File: config.mk
export PLATFORM = ihp-sg13g2
export DESIGN_NAME = layer_cfg_sequencer
export DESIGN_NICKNAME = d
export VERILOG_FILES = /design/src/rtl/layer_cfg_sequencer.sv
export SDC_FILE = /design/constraint.sdc
export NUM_CORES = 2
export LEC_CHECK = 0
export BUFFER_PORTS_ARGS = -buffer_cell sg13g2_buf_4
export CAP_MARGIN = 20
export CORE_UTILIZATION = 50
export DETAILED_ROUTE_END_ITERATION = 6
export PLACE_DENSITY_LB_ADDON = 0.25
export REMOVE_ABC_BUFFERS = 1
export SKIP_CTS_REPAIR_TIMING = 1
export SLEW_MARGIN = 10
export SYNTH_ARGS = -nofsm -noshare
export SYNTH_HDL_FRONTEND = slang
export SYNTH_SLANG_ARGS = --single-unit
File: constraint.sdc
create_clock -name clk -period 1.5 [get_ports clk]
set_input_delay 0.075 -clock clk [delete_from_list [all_inputs] [get_ports clk]]
set_output_delay 0.075 -clock clk [all_outputs]
set_load 0.02 [all_outputs]
File: src/rtl/layer_cfg_sequencer.sv
// Layer-descriptor table plus sequencer: host fills one descriptor per layer, then the block
// walks entries 0..num_layers-1, presenting each with derived output dims and waiting for layer_done.
module layer_cfg_sequencer #(
  parameter int unsigned MAX_LAYERS = 32,
  parameter int unsigned ID_W       = 5,
  parameter int unsigned WB_W       = 20,
  parameter int unsigned BB_W       = 12,
  parameter int unsigned CH_W       = 11,
  parameter int unsigned DIM_W      = 8,
  localparam int unsigned ENT_W     = WB_W + BB_W + 3 + 2*CH_W + 2*DIM_W + 2
) (
  input  logic               clk,
  input  logic               rst_n,
  input  logic               cfg_we,
  input  logic [ID_W-1:0]    cfg_waddr,
  input  logic [ENT_W-1:0]   cfg_wdata,
  input  logic               start,
  input  logic [ID_W:0]      num_layers,
  output logic               out_valid,
  input  logic               out_ready,
  output logic [ID_W-1:0]    out_id,
  output logic [ENT_W-1:0]   out_desc,
  output logic [DIM_W-1:0]   out_ow,
  output logic [DIM_W-1:0]   out_oh,
  input  logic               layer_done,
  output logic               busy,
  output logic               all_done,
  output logic               err
);

  // Field positions inside a descriptor (LSB side: stride, img_h, img_w)
  localparam int unsigned STR_LO = 0;
  localparam int unsigned IH_LO  = 2;
  localparam int unsigned IW_LO  = IH_LO + DIM_W;
  localparam int unsigned CNT_W  = ID_W + 1;

  typedef enum logic [2:0] {
    S_IDLE    = 3'd0,
    S_FETCH   = 3'd1,
    S_PRESENT = 3'd2,
    S_RUN     = 3'd3,
    S_DONE    = 3'd4
  } state_t;

  state_t             r_state;
  state_t             w_next;
  logic [ENT_W-1:0]   r_ram [MAX_LAYERS];
  logic [ENT_W-1:0]   r_desc;
  logic [ID_W-1:0]    r_id;
  logic [CNT_W-1:0]   r_num;
  logic               r_err;

  logic               w_num_ok;
  logic               w_waddr_ok;
  logic               w_wr_ok;
  logic               w_stride_ok;
  logic               w_last;
  logic               w_err_c;
  logic [1:0]         w_stride;
  logic [DIM_W-1:0]   w_img_w;
  logic [DIM_W-1:0]   w_img_h;

  assign w_stride    = r_desc[STR_LO +: 2];
  assign w_img_w     = r_desc[IW_LO +: DIM_W];
  assign w_img_h     = r_desc[IH_LO +: DIM_W];
  assign w_stride_ok = (w_stride == 2'd1) || (w_stride == 2'd2);
  assign w_num_ok    = (num_layers != '0) && (num_layers <= CNT_W'(MAX_LAYERS));
  assign w_waddr_ok  = {1'b0, cfg_waddr} < CNT_W'(MAX_LAYERS);
  assign w_wr_ok     = cfg_we && (r_state == S_IDLE) && w_waddr_ok;
  assign w_last      = ({1'b0, r_id} + CNT_W'(1)) == r_num;

  // Every rejected event: late/out-of-range write, illegal start, illegal stride
  assign w_err_c = (cfg_we && ((r_state != S_IDLE) || !w_waddr_ok))
                 || ((r_state == S_IDLE) && start && !w_num_ok)
                 || ((r_state == S_PRESENT) && !w_stride_ok);

  // Table storage is deliberately not reset
  always_ff @(posedge clk) begin
    if (w_wr_ok) begin
      r_ram[cfg_waddr] <= cfg_wdata;
    end
  end

  always_ff @(posedge clk or negedge rst_n) begin
    if (!rst_n) begin
      r_state <= S_IDLE;
    end else begin
      r_state <= w_next;
    end
  end

  always_comb begin
    w_next = r_state;
    case (r_state)
      S_IDLE:    if (start && w_num_ok) w_next = S_FETCH;
      S_FETCH:   w_next = S_PRESENT;
      S_PRESENT: begin
        if (!w_stride_ok)   w_next = S_IDLE;
        else if (out_ready) w_next = S_RUN;
      end
      S_RUN:     if (layer_done) w_next = w_last ? S_DONE : S_FETCH;
      S_DONE:    w_next = S_IDLE;
      default:   w_next = S_IDLE;
    endcase
  end

  // Sequence bookkeeping and registered table read
  always_ff @(posedge clk or negedge rst_n) begin
    if (!rst_n) begin
      r_id   <= '0;
      r_num  <= '0;
      r_desc <= '0;
      r_err  <= 1'b0;
    end else begin
      r_err <= w_err_c;
      if ((r_state == S_IDLE) && start && w_num_ok) begin
        r_id  <= '0;
        r_num <= num_layers;
      end else if ((r_state == S_RUN) && layer_done) begin
        r_id <= r_id + ID_W'(1);
      end
      if (r_state == S_FETCH) begin
        r_desc <= r_ram[r_id];
      end
    end
  end

  always_comb begin
    out_valid = (r_state == S_PRESENT) && w_stride_ok;
    busy      = (r_state != S_IDLE);
    all_done  = (r_state == S_DONE);
    err       = r_err;
    out_id    = r_id;
    out_desc  = r_desc;
    out_ow    = w_img_w;
    out_oh    = w_img_h;
    if (w_stride == 2'd2) begin
      out_ow = DIM_W'(({1'b0, w_img_w} + (DIM_W+1)'(1)) >> 1);
      out_oh = DIM_W'(({1'b0, w_img_h} + (DIM_W+1)'(1)) >> 1);
    end
  end

endmodule

==> flow_summary_export.csv <==
group,metric,value,unit
run_status,outcome,"finished, violations left",
run_status,violations,"max-fanout violations, negative setup slack",
sta,setup_slack,-295,ps
hold_path,hold_depth,3,
placed_design,place_congestion,0.483,
critical_path,crit_chain,"nor3_2 > buf_2 > inv_4 > nor3_2 > buf_1 > buf_1 > nand2_2 > nor2_2 > buf_8 > buf_4 > buf_1 > mux2_1",
critical_path,regToRegEndpoint,"r_ram[0][37]$_DFFE_PP_",
clock_tree,cts_root_buf,"buf_16",
pwr,p_leak,11800,nW
sta,worst_clock_skew,13.9,ps
floorplan,floorplan.rows,171,
critical_path,crit_cells,12,
hold_path,holdCritPathClass,"in -> reg",
sta,slew-limit-headroom,86.3,%
clock_tree,insertion_delay,470,ps
cells_and_area,nets,11458,
critical_path,cp_slowest_stage_delay,210,ps
cells_and_area,utilization,65.7,%
route,drc,0,
placed_design,dp_hpwl,339000,um
cells_and_area,regArea,122000,sq um
synth,ys_seq_area_share,57.8,%
synth,synthCells,7341,
critical_path,required,1860,ps
synth,syn-cell-area,211000,sq um
critical_path,worstReg2RegStart,"r_state[1]$_DFFE_PN0P_",
sta,setup_viol,2421,
sta,worstMarginPinSlew,343,ps
route,metal3_length,215000,um
synth,synth.avg_cell_area,28.8,sq um
grt,antenna_found_initial,5,
route,routed_wl,462000,um
floorplan,coreArea,420000,sq um
placed_design,pre_cts_slack,-446,ps
critical_path,crit_path_start,"r_state[1]$_DFFE_PN0P_",
route,num_vias,69750,
synth,synth_comb_area_leader,"multiplexers",
synth,synth.area.mux_share,32.1,%
synth,yosysWarnings,1,
pwr,power.density,844,nW/um^2
route,ant_nets,0,
sta,period_share,120,%
cells_and_area,final_cell_mix,"dfrbpq_1, mux2_1, tiehi",
clock_tree,numCtsBuffers,393,
sta,fin_setup_tns,-354310,ps
synth,synthSimpleGateAreaFrac,2.20,%
critical_path,criticalPathCategory,"reg -> reg",
pwr,total_power,233,mW
critical_path,worstSetupEndpointType,"flop",
clock_tree,cts.clk_slew.worst_paths,20,ps
floorplan,die_w,685,um
floorplan,die_area,469000,sq um
synth,synth-seq-cells,2490,
cells_and_area,nFillCells,17267,
critical_path,cp-endpoint,"r_ram[0][37]$_DFFE_PP_",
sta,finalHoldViolCount,0,
floorplan,ioPinCount,192,
critical_path,crit_slowest_cell,"nor3_2",
route,drt-initial-drc-count,3431,
floorplan,tap_cells,0,
cells_and_area,finalNonFillerCells,11376,
critical_path,cp-start-kind,"flop",
grt,grt_util_all_layers,12.0,%
synth,synth_xor_area_share,0.0894,%
critical_path,cp.buffers_inverters,7,
pwr,vdd_ir_drop_max,16.5,mV
grt,grt_pass1_wl,643000,um
synth,synth_cell_types,33,
placed_design,place_inst,10534,
sta,fmax,557,MHz
critical_path,cp_max_fo,5,
synth,synth-compound-area-share,1.58,%
cells_and_area,multi_input_area,76600,sq um
sta,drv_slew,0,
route,dr.pass1.iters,5,
grt,grt_max_degree,17,
clock_tree,clock_sinks,2490,
grt,grt_pass1_vias,73655,
sta,period_needed,1790,ps
route,via_per_inst,6.13,
critical_path,reg2regPathDepth,12,
route,wl_metal2,237000,um
sta,rsz0062_at_grt,"yes",
critical_path,cp.arrival,2150,ps
flow_run,maxCapViolCount,0,
cells_and_area,syn2layout_area_growth,30.6,%
placed_design,portBuffers,191,
sta,drv_fanout,2,
route,route.metal4.wl,9050,um
floorplan,die_y,685,um
floorplan,initial_core_util,50.3,%
route,wire_per_inst,40.6,um
critical_path,cp_common_cell,"buf_1",
grt,grt-ovfl-total,0,
clock_tree,cts_tree,"done",
critical_path,reg2reg_setup_slack,-290,ps
cells_and_area,layout-drive-gt1-share,15.9,%
cells_and_area,final_common_cell,"dfrbpq_1",
clock_tree,clock_path_buffers,4,
critical_path,critical_path.top_delay_family,"buffers and inverters",
clock_tree,htree_levels,6,
## final cells by class
cell class,count,area share (%)
flip-flops and latches,2490,44.2
multi-input cells,3955,27.8
repair buffers,2106,15.0
clock buffers,402,6.61
tie cells,2400,6.32
inverters,20,0.0421
diodes,3,0.00592
## power breakdown
part           internal [mW]  switching (mW)
combinational           32.2            17.0
clock                   39.0            20.4
sequential               117            7.28
## synthesized netlist by cell type
cell | number | area [sq um]
nand2b_1 | 17 | 154
xnor2_1 | 8 | 116
buf_16 | 94 | 4260
nor2b_1 | 17 | 154
nand2_1 | 34 | 247
nor4_1 | 68 | 740
xor2_1 | 5 | 72.6
nor2_1 | 71 | 515
inv_4 | 1 | 10.9
buf_4 | 124 | 1800
buf_1 | 387 | 2810
o21ai_1 | 266 | 2410
nor3_1 | 16 | 145
or2_1 | 239 | 2170
dfrbpq_1 | 2490 | 122000
buf_8 | 126 | 2970
nand4_1 | 2 | 21.8
nand2_2 | 3 | 32.7
or4_1 | 1 | 14.5
inv_1 | 19 | 103
and3_1 | 6 | 76.2
nor3_2 | 2 | 32.7
a22oi_1 | 44 | 477
tiehi | 1 | 7.26
buf_2 | 144 | 1310
nand3b_1 | 6 | 76.2
a21oi_1 | 48 | 435
nand3_1 | 19 | 172
and2_1 | 5 | 45.4
a221oi_1 | 1 | 14.5
mux2_1 | 2473 | 44900
or3_1 | 4 | 50.8
mux4_1 | 600 | 22900
## registers in the layout, indices dropped and copies added (netlist names)
name      cells
out_id        5
err           1
r_num         6
r_ram      2400
r_state       3
out_desc     75
## worst min-delay path, stage by stage
cell and delay [ps]:
dlygate4sd3_1 360, buf_4 80, mux2_1 100
## stage by stage
step / area (sq um) / hold slack [ps]
2_1_floorplan: 215000 / 170
3_3_place_gp: 242000 / 278
3_5_place_dp: 242000 / 280
4_1_cts: 260000 / -376
5_1_grt: 276000 / 13.7
6_report: 276000 / 183
## cell families after synthesis
group	after synthesis
AOI/OAI and AO/OA	359
DFF	2490
buffers and inverters	895
muxes	3073
and+or+nand+nor	510
xor gates and xnor gates	13
other	1
## layer usage
layer	share of wire [%]	track usage (%)	vias up
Metal1	-	-	35256
Metal2	51	27.2	33453
Metal3	47	20.8	1013
Metal4	2.0	0.245	28
Metal5	0.091	0.0528	-
## how the worst min path moves through the flow
| stage | startpoint | endpoint | slack (ps) |
|---|---|---|---|
| 2_1_floorplan | rst_n | err$_DFF_PN0_ | 170 |
| 4_1_cts | cfg_wdata[29] | r_ram[19][29]$_DFFE_PP_ | -380 |
| 3_5_place_dp | num_layers[1] | r_num[1]$_DFFE_PN0P_ | 280 |
| 5_1_grt | cfg_wdata[29] | r_ram[19][29]$_DFFE_PP_ | 10 |
| 3_3_place_gp | num_layers[3] | r_num[3]$_DFFE_PN0P_ | 280 |
| 6_report | cfg_wdata[29] | r_ram[19][29]$_DFFE_PP_ | 180 |
No activity file was read; power rests on OpenSTA's default activity.
